`config.mk`:
```
export PLATFORM = ihp-sg13g2
export DESIGN_NAME = lcd_char_writer
export DESIGN_NICKNAME = d
export VERILOG_FILES = /design/src/rtl/lcd_char_writer_pkg.sv /design/src/rtl/lcd_char_writer_timer.sv /design/src/rtl/lcd_char_writer.sv
export SDC_FILE = /design/constraint.sdc
export NUM_CORES = 1
export LEC_CHECK = 0
export BUFFER_PORTS_ARGS = -buffer_cell sg13g2_buf_2
export CAP_MARGIN = 0
export CORE_MARGIN = 24
export CORE_UTILIZATION = 42
export CTS_CLUSTER_DIAMETER = 150
export CTS_CLUSTER_SIZE = 5
export DETAILED_ROUTE_END_ITERATION = 7
export GPL_TIMING_DRIVEN = 0
export PLACE_DENSITY = 0.69
export SETUP_SLACK_MARGIN = 0.15
export SKIP_LAST_GASP = 1
export SLEW_MARGIN = 20
export SYNTH_ARGS = -nofsm -noshare
export SYNTH_HDL_FRONTEND = slang
export SYNTH_SLANG_ARGS = --single-unit
export TNS_END_PERCENT = 1
```
`constraint.sdc`:
```
create_clock -name CCLK -period 3.1 [get_ports CCLK]
set_input_delay 0.155 -clock CCLK [delete_from_list [all_inputs] [get_ports CCLK]]
set_output_delay 0.155 -clock CCLK [all_outputs]
set_load 0.02 [all_outputs]
```
`src/rtl/lcd_char_writer_pkg.sv`:
```
// lcd_char_writer_pkg: shared LCD command bytes, FSM state encoding and small helpers
package lcd_char_writer_pkg;
  localparam logic [7:0] LCD_FUNC_SET = 8'h28;
  localparam logic [7:0] LCD_ENTRY    = 8'h06;
  localparam logic [7:0] LCD_DISP_ON  = 8'h0C;
  localparam logic [7:0] LCD_CLEAR    = 8'h01;
  localparam logic [7:0] LCD_HOME     = 8'h02;
  typedef enum logic [2:0] {PWR_WAIT, INIT, IDLE, SETUP, E_HI, GAP, WAIT} state_e;
  function automatic int maxi(input int a, input int b);
    return a > b ? a : b;
  endfunction
  // Full-byte part of the init sequence, indexed 0..3
  function automatic logic [7:0] init_byte(input logic [1:0] i);
    return i == 2'd0 ? LCD_FUNC_SET : i == 2'd1 ? LCD_ENTRY : i == 2'd2 ? LCD_DISP_ON : LCD_CLEAR;
  endfunction
  // Clear and home need the long controller execution time
  function automatic logic is_slow(input logic rs, input logic [7:0] d);
    return !rs && (d == LCD_CLEAR || d == LCD_HOME);
  endfunction
endpackage

```
`src/rtl/lcd_char_writer_timer.sv`:
```
// lcd_delay_timer: shared down-counter; load N-1 for an N-cycle interval, done when count is 0
//   clk_i   clock
//   rst_ni  async active-low reset, count returns to RST_VAL
//   load_i  load value_i this cycle
//   value_i reload value
//   done_o  count has reached 0
module lcd_delay_timer #(
  parameter int W = 1,
  parameter logic [W-1:0] RST_VAL = '0
) (
  input  logic         clk_i,
  input  logic         rst_ni,
  input  logic         load_i,
  input  logic [W-1:0] value_i,
  output logic         done_o
);
  logic [W-1:0] count_q, count_d;
  always_comb count_d = load_i ? value_i : (count_q != '0 ? count_q - 1'b1 : count_q);
  always_ff @(posedge clk_i or negedge rst_ni)
    if (!rst_ni) count_q <= RST_VAL;
    else         count_q <= count_d;
  assign done_o = count_q == '0;
endmodule

```
`src/rtl/lcd_char_writer.sv`:
```
// lcd_char_writer: HD44780 4-bit bus writer with self-run init and valid/ready byte input
//   CCLK        system clock
//   rst_n       async active-low reset
//   in_valid/in_ready/in_rs/in_data  byte handshake (rs 0 = command, 1 = data)
//   init_done   init sequence finished, held until reset
//   LCDE/LCDRS/LCDRW/LCDDAT          LCD bus, LCDRW fixed 0
module lcd_char_writer
  import lcd_char_writer_pkg::*;
#(
  parameter int T_POWERUP = 750000,
  parameter int T_INIT1   = 205000,
  parameter int T_INIT2   = 5000,
  parameter int T_E_HIGH  = 12,
  parameter int T_SETUP   = 2,
  parameter int T_GAP     = 50,
  parameter int T_CMD     = 2000,
  parameter int T_CLEAR   = 82000
) (
  input  logic       CCLK,
  input  logic       rst_n,
  input  logic       in_valid,
  output logic       in_ready,
  input  logic       in_rs,
  input  logic [7:0] in_data,
  output logic       init_done,
  output logic       LCDE,
  output logic       LCDRS,
  output logic       LCDRW,
  output logic [3:0] LCDDAT
);
  localparam int T_MAX = maxi(maxi(maxi(T_POWERUP, T_INIT1), maxi(T_INIT2, T_E_HIGH)),
                              maxi(maxi(T_SETUP, T_GAP), maxi(T_CMD, T_CLEAR)));
  localparam int W = T_MAX > 1 ? $clog2(T_MAX) : 1;
  typedef logic [W-1:0] cnt_t;
  state_e     state_q, state_d;
  logic [2:0] step_q, step_d;
  logic [7:0] byte_q, byte_d, ib;
  logic       rsb_q, rsb_d, lo_q, lo_d, single_q, single_d, done_q, done_d;
  logic       lcdrs_q, lcdrs_d, e_q, load, tdone;
  logic [3:0] dat_q, dat_d;
  cnt_t       value, wait_val;
  lcd_delay_timer #(.W(W), .RST_VAL(cnt_t'(T_POWERUP - 1))) u_timer (
    .clk_i(CCLK), .rst_ni(rst_n), .load_i(load), .value_i(value), .done_o(tdone)
  );
  // Steps 0..3 are single init nibbles, steps 4..7 the full init bytes
  assign ib = init_byte(step_q[1:0]);
  assign wait_val = single_q ? (step_q == 3'd0 ? cnt_t'(T_INIT1 - 1) :
                                step_q == 3'd1 ? cnt_t'(T_INIT2 - 1) : cnt_t'(T_CMD - 1))
                             : (is_slow(rsb_q, byte_q) ? cnt_t'(T_CLEAR - 1) : cnt_t'(T_CMD - 1));
  always_comb begin
    state_d  = state_q;
    step_d   = step_q;
    byte_d   = byte_q;
    rsb_d    = rsb_q;
    lo_d     = lo_q;
    single_d = single_q;
    done_d   = done_q;
    lcdrs_d  = lcdrs_q;
    dat_d    = dat_q;
    load     = 1'b0;
    value    = '0;
    case (state_q)
      PWR_WAIT: if (tdone) state_d = INIT;
      INIT: begin
        state_d  = SETUP;
        load     = 1'b1;
        value    = cnt_t'(T_SETUP - 1);
        byte_d   = ib;
        rsb_d    = 1'b0;
        lcdrs_d  = 1'b0;
        lo_d     = 1'b0;
        single_d = !step_q[2];
        dat_d    = step_q[2] ? ib[7:4] : (step_q == 3'd3 ? 4'h2 : 4'h3);
      end
      IDLE: if (in_valid && in_ready) begin
        state_d  = SETUP;
        load     = 1'b1;
        value    = cnt_t'(T_SETUP - 1);
        byte_d   = in_data;
        rsb_d    = in_rs;
        lcdrs_d  = in_rs;
        lo_d     = 1'b0;
        single_d = 1'b0;
        dat_d    = in_data[7:4];
      end
      SETUP: if (tdone) begin
        state_d = E_HI;
        load    = 1'b1;
        value   = cnt_t'(T_E_HIGH - 1);
      end
      E_HI: if (tdone) begin
        state_d = GAP;
        load    = 1'b1;
        value   = cnt_t'(T_GAP - 1);
      end
      GAP: if (tdone) begin
        load    = 1'b1;
        state_d = (!single_q && !lo_q) ? SETUP : WAIT;
        value   = (!single_q && !lo_q) ? cnt_t'(T_SETUP - 1) : wait_val;
        lo_d    = lo_q || !single_q;
        dat_d   = (!single_q && !lo_q) ? byte_q[3:0] : dat_q;
      end
      WAIT: if (tdone) begin
        done_d  = done_q || step_q == 3'd7;
        state_d = done_d ? IDLE : INIT;
        step_d  = done_q ? step_q : step_q + 3'd1;
      end
      default: state_d = PWR_WAIT;
    endcase
  end
  always_ff @(posedge CCLK or negedge rst_n)
    if (!rst_n) begin
      state_q  <= PWR_WAIT;
      step_q   <= '0;
      byte_q   <= '0;
      rsb_q    <= 1'b0;
      lo_q     <= 1'b0;
      single_q <= 1'b0;
      done_q   <= 1'b0;
      lcdrs_q  <= 1'b0;
      dat_q    <= '0;
      e_q      <= 1'b0;
    end else begin
      state_q  <= state_d;
      step_q   <= step_d;
      byte_q   <= byte_d;
      rsb_q    <= rsb_d;
      lo_q     <= lo_d;
      single_q <= single_d;
      done_q   <= done_d;
      lcdrs_q  <= lcdrs_d;
      dat_q    <= dat_d;
      e_q      <= state_d == E_HI;
    end
  assign in_ready  = state_q == IDLE && done_q;
  assign init_done = done_q;
  assign LCDE      = e_q;
  assign LCDRS     = lcdrs_q;
  assign LCDDAT    = dat_q;
  assign LCDRW     = 1'b0;
endmodule
```
Word-level counts from Yosys, hierarchy flattened:

Cells that the tools add are included.

* bits in registers: 43
* bits of input ports: 12
* output and inout bits: 9
* word-level logic and storage cells: 96

* $add $sub $neg: 2
* equality and inequality tests: 17
* mux-type cells: 41
* bitwise gates (word level): 1
* reduce and logical (&&, ||, !) cells: 25

Operator list (number)
* case mux 18 bit (5 select lines): 1
* two-way mux 18 bit: 4
* two-way mux 20 bit: 2
* two-way mux 4 bit: 6
* two-way mux 3 bit: 7
* case mux 3 bit (7 select lines): 1
* zero test 20 bit: 1
* nonzero test 20 bit: 1
* subtractor 20 x 1 -> 20 bit (second input constant): 1
* two-way mux 17 bit: 1
* case mux 8 bit (2 select lines): 1
* == test 3 bit (second input constant): 5
* two-way mux 13 bit: 1
* two-way mux 6 bit: 2
* case mux 4 bit (3 select lines): 1
* == test 3 x 2 -> 1 bit (second input constant): 3
* == test 8 x 1 -> 1 bit (second input constant): 1
* == test 8 x 2 -> 1 bit (second input constant): 1
* two-way mux 8 bit: 1
* two-way mux 1 bit: 7
* == test 3 x 1 -> 1 bit (second input constant): 2
* zero test 3 bit: 2
* != test 2 bit (second input constant): 3
* case mux 1 bit (3 select lines): 2
* other kinds (16): 29

Longest topological paths before layout:

Gate-level depths: netlist (run 1).

* depth in word-level cells: 9
* mapped depth: 8

Hierarchy:

From an unflattened synthesis (run 1), not the netlist that was laid out.

* cells, all modules: 277
* area, all modules: 4474.0 um^2

By module, submodules not included
* lcd_char_writer: times used 1, cells an instance 158, area each 2471.0 um^2, seq. area each 1126.7 um^2
* lcd_delay_timer: times used 1, cells an instance 119, area each 2003.0 um^2, seq. area each 979.8 um^2

Worst setup path before layout (run 1):

OpenSTA, ideal clock, no wires.

* path type: reg2reg
* start point: register u_timer.count_q[0]
* end point: register u_timer.count_q[16]
* arrival: 1.335 ns
* setup slack: 1.643 ns
* cell stages (with the launch flop): 8
* buffers on the path: 2
* cell sequence: dfrbpq_1 > nand4_1 > or2_1 > buf_4 > or4_1 > buf_4 > o21ai_1 > mux2_1

* cells in the longest elaborated chain, start to end: 4
* elaborated cells between the ends (all ways): 10

Ends and longest elaborated chain
* from (decl): line lcd_char_writer_timer.sv:17 `logic [W-1:0] count_q, count_d;`
* from (signal assigned): line lcd_char_writer_timer.sv:21 `else count_q <= count_d;`
* branches (longest 4 deep; another with subtractor 20 x 1 -> 20 bit)

Parallel ways; which one is timed is not known. The select of a mux whose other input is x is not followed.
A chain may end at the register's enable or synchronous reset.

Final worst setup path (run 1):

* start point: register u_timer.count_q[1]
* end point: register u_timer.count_q[16]

The elaborated chain is that of the path after synthesis.

==> results of run 1 <==
==> placed cells by master (no fill, tap or decap) <==
master / n
inv_1: 13
a21oi_1: 19
nor2_2: 1
or2_1: 6
buf_2: 20
and4_1: 1
nand3_1: 14
buf_1: 36
and2_1: 8
xnor2_1: 8
nor2_1: 15
tielo: 1
nor3_1: 11
xor2_1: 8
and3_1: 1
nor2b_1: 10
or4_1: 3
or3_1: 4
nor4_1: 6
nand4_1: 6
o21ai_1: 22
dfrbpq_1: 43
a21o_1: 9
mux2_1: 11
a22oi_1: 10
nand3b_1: 3
nand2b_1: 10
nor4_2: 1
nand2_1: 25
buf_4: 11
nor3_2: 1
==> worst max-delay path, delay by kind of cell (launching register included) <==
kind / cells / cell delay [ns]
mux: 1 / 0.24
compound gates: 1 / 0.37
buf+inv: 4 / 0.48
flops: 1 / 0.23
simple gates: 3 / 0.71
==> worst min path at each step <==
stage                         start  cells past startpoint  slack (ns)        end
after floorplan               rst_n                      0        0.25  LCDDAT[0]
after global placement    byte_q[7]                      2        0.27  byte_q[7]
after detailed placement       lo_q                      2        0.27       lo_q
after CTS                     in_rs                      3        0.07      LCDRS
after global routing          in_rs                      3        0.07      LCDRS
final                         in_rs                      3        0.08      LCDRS
==> metrics by stage <==
| step | cells | hold slack, ns | utilization |
|---|---|---|---|
| global placement | 301 | 0.2750 | 0.4596 |
| CTS | 337 | 0.07194 | 0.4909 |
| finish | 337 | 0.08414 | 0.4909 |
| global route | 337 | 0.07118 | 0.4909 |
| floorplan | 282 | 0.2520 | - |
| detailed placement | 323 | 0.2749 | 0.4753 |
==> area by class of cell <==
class                   count  area share
tie cells                   1    0.001458
flip-flops and latches     43      0.4231
inverters                   8    0.008746
multi-input cells         213      0.4402
clock inverters             5    0.005466
repair buffers             41     0.06669
plain buffers              17     0.02806
clock buffers               9     0.02624
==> sequential cells by signal, indices dropped and copies added (netlist names) <==
register / count
state_q: 3
LCDRS: 1
single_q: 1
LCDE: 1
u_timer.count_q: 20
step_q: 3
lo_q: 1
byte_q: 8
LCDDAT: 4
init_done: 1
==> cell families (layout without fill, tap and decap cells) <==
kind of cell / Yosys count / count (layout) / synth area share
buf+inv: 25 / 80 / 0.04083
simple gates: 126 / 126 / 0.2595
xor+xnor: 16 / 16 / 0.05174
other cells: 1 / 1 / 0.001617
mux: 11 / 11 / 0.04447
compound gates: 60 / 60 / 0.1325
flops: 43 / 43 / 0.4693
==> power by group <==
part / internal (uW) / switching (uW) / total, uW
sequential: 718 / 0 / 718
clock: 111 / 128 / 240
combinational: 5.05 / 10.5 / 15.6
==> per-layer routing <==
layer	vias up	global-route usage	part of all wire
Metal1	1126	-	-
Metal4	0	0.004057	0.037
Metal3	60	0.08512	0.45
Metal2	983	0.1283	0.51
Metal5	-	0	0
==> reports/metrics.cfg, run 1 <==
[setup_path]
r2r_slack_ns = 0.98
timing.rr.end = u_timer.count_q[16]
crit_arrival_ns = 2.24
endpoint_kind = register
max_stage_delay_ns = 0.37
cp_slowest_cell = o21ai_1
crit_end = u_timer.count_q[16]
r2r-start = u_timer.count_q[1]
critPathRequiredTime_ns = 3.22
rr_worst_depth = 9
critPathLaunch = u_timer.count_q[1]
worstPathCellList = nand4_1, or2_1, buf_4, buf_1, or4_1, buf_4, buf_1, o21ai_1, mux2_1
cp-start-kind = register
crit_fanout = 8
crit_type = reg2reg

[synth]
ys_seq_area_frac = 0.4693
synth_top_cell_area_share = 0.4693
ys_top_cells_by_count = dfrbpq_1, nand2_1, o21ai_1
ys.flop_type = dfrbpq_1
netlist_area_sq_um = 4489
syn_nets = 294
yosysMostFrequentCell = dfrbpq_1
syn_inst = 282
netlist-cell-type-count = 31
yosys_register_bits = 43
ys_top_cells_by_area = dfrbpq_1, mux2_1, o21ai_1
ys_warn_count = 1
synth_top_area_cell = dfrbpq_1
syn_avg_cell_area_sq_um = 15.92

[grt]
antenna_found_initial = 0
track_usage = 0.05308
grt-ovfl-total = 0
grt_pass1_vias = 2163
grt_pass1_wl_microns = 13970
grt_max_degree = 9

[layout]
layout.area.seq_sq_um = 2107
nNetsFinal = 346
fin_area_sq_um = 4979
multi_input_area_sq_um = 2192
area_growth_pct = 10.91
fillers = 613
num_antenna_cells = 0
drive_gt1_frac = 0.1009

[cts]
clock-sinks = 43
clockRootBuffer = buf_4
cts_setup_buffers = 0
clockBufferDepth = 2
htreeDepth = 3
clkTransAtPathRegs_ns = 0.05
cts_hold_buffers = 0
clkLatencyLatePin_ns = 0.23
cts_tree = built
numCtsBuffers = 9
post_cts_resized = 0

[timing]
fin_setup_tns_ns = 0
min_period_ns = 2.116
drv_fanout = 0
worst-slew-pin-transition_ns = 0.4626
fin_crit_sh = 0.6826
drv_slew = 0
rsz0062_at_grt = no
worst_slack_ns = 0.9840
relSlewSlack = 0.8155
setup_viol = 0
skew_ns = 0.005645
max_freq_ghz = 0.4726
finalHoldViolCount = 0

[run_status]
outcome = completed

[floorplanning]
fp.coreArea_sq_um = 10140
start_util = 0.4426
fp-row-count = 26
die-height_microns = 151.4
tap-cell-count = 0
boundaryPins = 21
die_x_microns = 151.4
die_area_sq_um = 22920

[drt]
drt-metal2-wl_microns = 4497
drtAntennaViolNets = 0
wl_microns = 8772
viasPerCell = 6.436
dr.pass1.iters = 4
metal4_length_microns = 321
drt-initial-drc-count = 174
dr_wl_metal3_microns = 3953
drc = 0
vias = 2169
routedWlPerCell_microns = 26.03

[job]
drv_cap = 0

[power]
p_per_area_nw_per_um2 = 195.5
p_leak_uw = 0.3411
irDropWorstVdd_mv = 2.558
power.total_uw = 973.5

[placed_design]
port_buffers = 19
gp_congestion = 0.4779
place.detailed.hpwl_microns = 6649
place_area_sq_um = 4821
place_ws_ns = 1.012

[min_path]
min_path_type = in2reg

Note: power is estimated with default switching activity, not from simulation.
==> run 2: changes to the inputs <==
- PLACE_DENSITY: 0.69 -> 0.72
- clock period: 3.1 -> 1.8 ns (I/O delays scaled with it)
==> reports/metrics.cfg, run 2 (synthesis gave the netlist of run 1 again) <==
[drt]
vias = 2228  ; was 2169
drc = 0  ; unchanged
drtAntennaViolNets = 0  ; unchanged
drt-initial-drc-count = 166  ; was 174
routedWlPerCell_microns = 26.37  ; was 26.03 microns
viasPerCell = 6.458  ; was 6.436
dr.pass1.iters = 4  ; unchanged
wl_microns = 9096  ; was 8772 microns

[placed_design]
place.detailed.hpwl_microns = 6868  ; was 6649 microns
gp_congestion = 0.5084  ; was 0.4779
port_buffers = 19  ; unchanged

[floorplanning]
die_area_sq_um = 22920  ; unchanged
die_x_microns = 151.4  ; unchanged
fp-row-count = 26  ; unchanged
fp.coreArea_sq_um = 10140  ; unchanged
die-height_microns = 151.4  ; unchanged
start_util = 0.4426  ; unchanged
boundaryPins = 21  ; unchanged
tap-cell-count = 0  ; unchanged

[cts]
clkTransAtPathRegs_ns = 0.04  ; was 0.05 ns
cts_tree = built  ; unchanged
clockRootBuffer = buf_4  ; unchanged
cts_hold_buffers = 0  ; unchanged
numCtsBuffers = 9  ; unchanged
clock-sinks = 43  ; unchanged
htreeDepth = 3  ; unchanged
clkLatencyLatePin_ns = 0.24  ; was 0.23 ns
clockBufferDepth = 2  ; unchanged

[setup_path]
max_stage_delay_ns = 0.21  ; was 0.37 ns
crit_path_frequent_cell = buf_4
worstPathCellList = nand4_1, buf_2, or2_1, buf_4, buf_4, or4_1, buf_4, buf_4, o21ai_1, buf_2, mux2_1  ; was nand4_1, or2_1, buf_4, buf_1, or4_1, buf_4, buf_1, o21ai_1, mux2_1
critical-path-top-delay-family = buffers and inverters  ; was simple AND/OR/NAND/NOR gates
crit_arrival_ns = 1.72  ; was 2.24 ns
crit_type = reg2reg  ; unchanged
cp-start-kind = register  ; unchanged
critPathRequiredTime_ns = 1.92  ; was 3.22 ns
endpoint_kind = register  ; unchanged
crit_fanout = 8  ; unchanged
cp_slowest_cell = dfrbpq_2  ; was o21ai_1
critPathBufInv = 6  ; was 4

[grt]
track_usage = 0.05478  ; was 0.05308
metal4_usage = 0.002898  ; was 0.004057
grt-ovfl-total = 0  ; unchanged
use_metal3 = 0.08586  ; was 0.08512
grt_pass1_wl_microns = 14650  ; was 13970 microns
top_usage_layer = Metal2  ; unchanged
grt_max_degree = 9  ; unchanged
antenna_found_initial = 0  ; unchanged
grt_pass1_vias = 2282  ; was 2163
metal2_usage = 0.1362  ; was 0.1283

[power]
irDropWorstVdd_mv = 4.391  ; was 2.558 mV
p_per_area_nw_per_um2 = 330.2  ; was 195.5 nW/um^2
p_leak_uw = 0.3347  ; was 0.3411 uW
power.total_uw = 1679  ; was 973.5 uW

[layout]
layout_common_cells = dfrbpq_1, buf_1, nand2_1  ; unchanged
final_common_cell = dfrbpq_1  ; unchanged
fillers = 622  ; was 613
regMostFlops = u_timer.count_q  ; unchanged
largest_register_ffs = 20  ; unchanged
area_growth_pct = 13.30  ; was 10.91%
num_antenna_cells = 0  ; unchanged
drive_gt1_frac = 0.1333  ; was 0.1009
nNetsFinal = 354  ; was 346

[timing]
drv_fanout = 0  ; unchanged
fin_setup_tns_ns = 0  ; unchanged
fin_crit_sh = 0.8903  ; was 0.6826
max_freq_ghz = 0.6240  ; was 0.4726 GHz
relSlewSlack = 0.8240  ; was 0.8155
finalHoldViolCount = 0  ; unchanged
drv_slew = 0  ; unchanged
setup_viol = 0  ; unchanged
min_period_ns = 1.603  ; was 2.116 ns
worst-slew-pin-transition_ns = 0.4414  ; was 0.4626 ns
skew_ns = 0.007841  ; was 0.005645 ns
rsz0062_at_grt = yes  ; was no

[job]
drv_cap = 0  ; unchanged

[run_status]
outcome = completed  ; unchanged

[min_path]
min_path_type = in2reg  ; unchanged

run 2: cell count changes in the layout (fill, tap and decap cells not counted):
| cell | delta |
|---|---|
| buf_2 | +4 |
| dfrbpq_1 | -4 |
| dfrbpq_2 | +4 |
| buf_4 | +2 |
| buf_1 | +1 |
| buf_8 | +1 |
| nor2b_1 | -1 |
| nor2b_2 | +1 |
run 2: path summary, 6_finish.rpt:
kind                                  endpoint  slack [ns]  depth (start not counted)          startpoint
setup / recovery           u_timer.count_q[16]        0.20                         11  u_timer.count_q[1]
max in group asynchronous  u_timer.count_q[14]        1.22                          3               rst_n
hold / removal                           LCDRS        0.02                          3               in_rs
setup reg to reg           u_timer.count_q[16]        0.20                         11  u_timer.count_q[1]
hold reg to reg                      byte_q[7]        0.29                          2           byte_q[7]
min in group asynchronous            step_q[2]        0.14                          2               rst_n
run 2: cell type report:
| cell class | count | area [sq um] | area share |
|---|---|---|---|
| Tie cell | 1 | 7.258 | 0.001427 |
| Clock buffer | 9 | 130.6 | 0.02569 |
| Inverter | 8 | 43.55 | 0.008562 |
| Clock inverter | 5 | 27.22 | 0.005351 |
| Timing Repair Buffer | 49 | 428.2 | 0.08420 |
| Buffer | 17 | 139.7 | 0.02747 |
| Sequential cell | 43 | 2114 | 0.4156 |
| Multi-Input combinational cell | 213 | 2195 | 0.4317 |
run 2: power breakdown:
part           switching, uW  internal (uW)
combinational           18.4           8.71
sequential                 0           1240
clock                    223            192
run 2: per-layer routing:
metal	part of all wire	routed length (microns)	vias up
Metal1	-	-	1145
Metal2	0.52	4717	1012
Metal3	0.44	3986	71
Metal4	0.043	392	0
Metal5	0	0	-
run 2: per-stage QoR:
step,area (sq um),worst slack [ns],cells,util,hold slack [ns]
after detailed placement,4821,-0.2987,323,0.4753,0.2622
after floorplan,4489,0.3433,282,-,0.1870
after global placement,4661,0.01397,301,0.4596,0.2559
after CTS,5062,0.09576,345,0.4991,0.01419
after global routing,5086,0.1088,345,0.5014,0.004111
final,5086,0.1974,345,0.5014,0.01965
run 2: worst min-delay path, stage by stage:
cell and delay [ns]:
buf_2 0.06, nand3_1 0.03, o21ai_1 0.04
run 2: repair_timing:
| item | in CTS | in global routing |
|---|---|---|
| pin swaps | 2 | 0 |
| endpoints found under the setup margin | 25 | 25 |
| resized for setup | 2 | 9 |
| setup buffers | 8 | 0 |
==> run 3: changes to the inputs <==
- CTS_BUF_LIST: not set -> sg13g2_buf_8
==> reports/metrics.cfg, run 3 (synthesis gave the netlist of run 1 again) <==
[run_status]
outcome = completed  ; unchanged

[cts]
clockBufferDepth = 2  ; unchanged
clkLatencyLatePin_ns = 0.18  ; was 0.24 ns
numCtsBuffers = 9  ; unchanged
clock-sinks = 43  ; unchanged
clkTransAtPathRegs_ns = 0.03  ; was 0.04 ns
cts_tree = built  ; unchanged
htreeDepth = 3  ; unchanged
clockRootBuffer = buf_8  ; was buf_4

[grt]
track_usage = 0.05516  ; was 0.05478
use_metal3 = 0.08721  ; was 0.08586
grt_pass1_wl_microns = 14670  ; was 14650 microns
grt_pass1_vias = 2282  ; unchanged
top_usage_layer = Metal2  ; unchanged
antenna_found_initial = 0  ; unchanged
grt_max_degree = 9  ; unchanged
metal2_usage = 0.1385  ; was 0.1362
metal4_usage = 0.0005796  ; was 0.002898
grt-ovfl-total = 0  ; unchanged

[setup_path]
r2r-start = u_timer.count_q[2]  ; was u_timer.count_q[1]
cp-start-kind = register  ; unchanged
endpoint_kind = register  ; unchanged
crit_type = reg2reg  ; unchanged
timing.rr.end = u_timer.count_q[16]  ; unchanged
crit_arrival_ns = 1.68  ; was 1.72 ns
crit_fanout = 8  ; unchanged
r2r_slack_ns = 0.18  ; was 0.20 ns
rr_worst_depth = 11  ; unchanged
critPathRequiredTime_ns = 1.86  ; was 1.92 ns

[floorplanning]
tap-cell-count = 0  ; unchanged
die-height_microns = 151.4  ; unchanged
start_util = 0.4426  ; unchanged
die_area_sq_um = 22920  ; unchanged
boundaryPins = 21  ; unchanged
fp-row-count = 26  ; unchanged
die_x_microns = 151.4  ; unchanged
fp.coreArea_sq_um = 10140  ; unchanged

[power]
p_leak_uw = 0.3338  ; was 0.3347 uW
power.total_uw = 1898  ; was 1679 uW
irDropWorstVdd_mv = 4.391  ; about the same
p_per_area_nw_per_um2 = 367.1  ; was 330.2 nW/um^2

[drt]
routedWlPerCell_microns = 26.31  ; was 26.37 microns
wl_microns = 9102  ; was 9096 microns
vias = 2262  ; was 2228
viasPerCell = 6.538  ; was 6.458
dr.pass1.iters = 4  ; unchanged
drt-initial-drc-count = 139  ; was 166
drc = 0  ; unchanged
drtAntennaViolNets = 0  ; unchanged

[layout]
regMostFlops = u_timer.count_q  ; unchanged
drive_gt1_frac = 0.1243  ; was 0.1333
nNetsFinal = 355  ; was 354
fin_area_sq_um = 5169  ; was 5086 sq um
area_growth_pct = 15.16  ; was 13.30%
utilization = 0.5097  ; was 0.5014
largest_register_ffs = 20  ; unchanged
final_common_cell = dfrbpq_1  ; unchanged
layout_common_cells = dfrbpq_1, buf_1, nand2_1  ; unchanged
fillers = 609  ; was 622
num_antenna_cells = 0  ; unchanged

[min_path]
min_path_type = in2reg  ; unchanged
hp-start = in_rs  ; unchanged
hold_depth = 3  ; unchanged
whs_endpoint = LCDRS  ; unchanged

[placed_design]
gp_congestion = 0.5084  ; unchanged
place_area_sq_um = 4821  ; unchanged
port_buffers = 19  ; unchanged
place.detailed.hpwl_microns = 6868  ; unchanged

[timing]
relSlewSlack = 0.8239  ; was 0.8240
max_freq_ghz = 0.6176  ; was 0.6240 GHz
fin_crit_sh = 0.8995  ; was 0.8903
skew_ns = 0.006679  ; was 0.007841 ns
worst-slew-pin-transition_ns = 0.4415  ; was 0.4414 ns
fin_setup_tns_ns = 0  ; unchanged
finalHoldViolCount = 0  ; unchanged
min_period_ns = 1.619  ; was 1.603 ns
drv_fanout = 0  ; unchanged
rsz0062_at_grt = yes  ; unchanged
setup_viol = 0  ; unchanged
holdWs_ns = 0.07964  ; was 0.01965 ns
drv_slew = 0  ; unchanged

[job]
drv_cap = 0  ; unchanged

-- run 3: routing by layer --
metal	wire [microns]	vias up
Metal1	-	1147
Metal2	4615	1040
Metal3	4001	75
Metal4	486	0
Metal5	0	-
-- run 3: cell type report --
cell class / instances / area (sq um) / area share
Buffer: 17 / 139.7 / 0.02703
Clock buffer: 9 / 212.3 / 0.04107
Clock inverter: 5 / 27.22 / 0.005265
Inverter: 8 / 43.55 / 0.008424
Multi-Input combinational cell: 213 / 2195 / 0.4247
Sequential cell: 43 / 2110 / 0.4082
Tie cell: 1 / 7.258 / 0.001404
Timing Repair Buffer: 50 / 433.6 / 0.08389
-- run 3: through the flow --
stage | instances | setup WS [ns]
global placement | 301 | 0.01397
global route | 346 | 0.09836
detailed placement | 323 | -0.2987
CTS | 345 | 0.1431
floorplan | 282 | 0.3433
finish | 346 | 0.1809
-- run 3: worst max path at each step --
stage                             from                   to  slack [ns]  cells past startpoint
floorplan           u_timer.count_q[0]  u_timer.count_q[16]        0.34                      7
global placement    u_timer.count_q[0]  u_timer.count_q[16]        0.01                      7
detailed placement  u_timer.count_q[1]  u_timer.count_q[16]       -0.30                      9
CTS                 u_timer.count_q[0]  u_timer.count_q[16]        0.14                     11
global route        u_timer.count_q[2]  u_timer.count_q[16]         0.1                     11
finish              u_timer.count_q[2]  u_timer.count_q[16]        0.18                     11
-- run 3: critical path: stages, from the launching register on --
cell and delay, ns:
dfrbpq_1 0.19, nand4_1 0.11, buf_2 0.11, or2_1 0.11, buf_4 0.08, buf_4 0.09, or4_1 0.21, buf_4 0.09
buf_4 0.10, o21ai_1 0.12, buf_2 0.13, mux2_1 0.16
-- run 3: power breakdown --
group	internal [uW]	total (uW)	switching (uW)
registers	1240	1240	0
logic	8.71	26.9	18.2
clock network	375	630	254
-- run 3: repair_timing --
| item | CTS | global route |
|---|---|---|
| hold buffers | 0 | 0 |
| setup endpoints to repair | 25 | 13 |
| setup buffers | 8 | 1 |
| gates resized for setup | 3 | 5 |
| pin swaps | 2 | 2 |
| hold endpoints to repair | 0 | 0 |
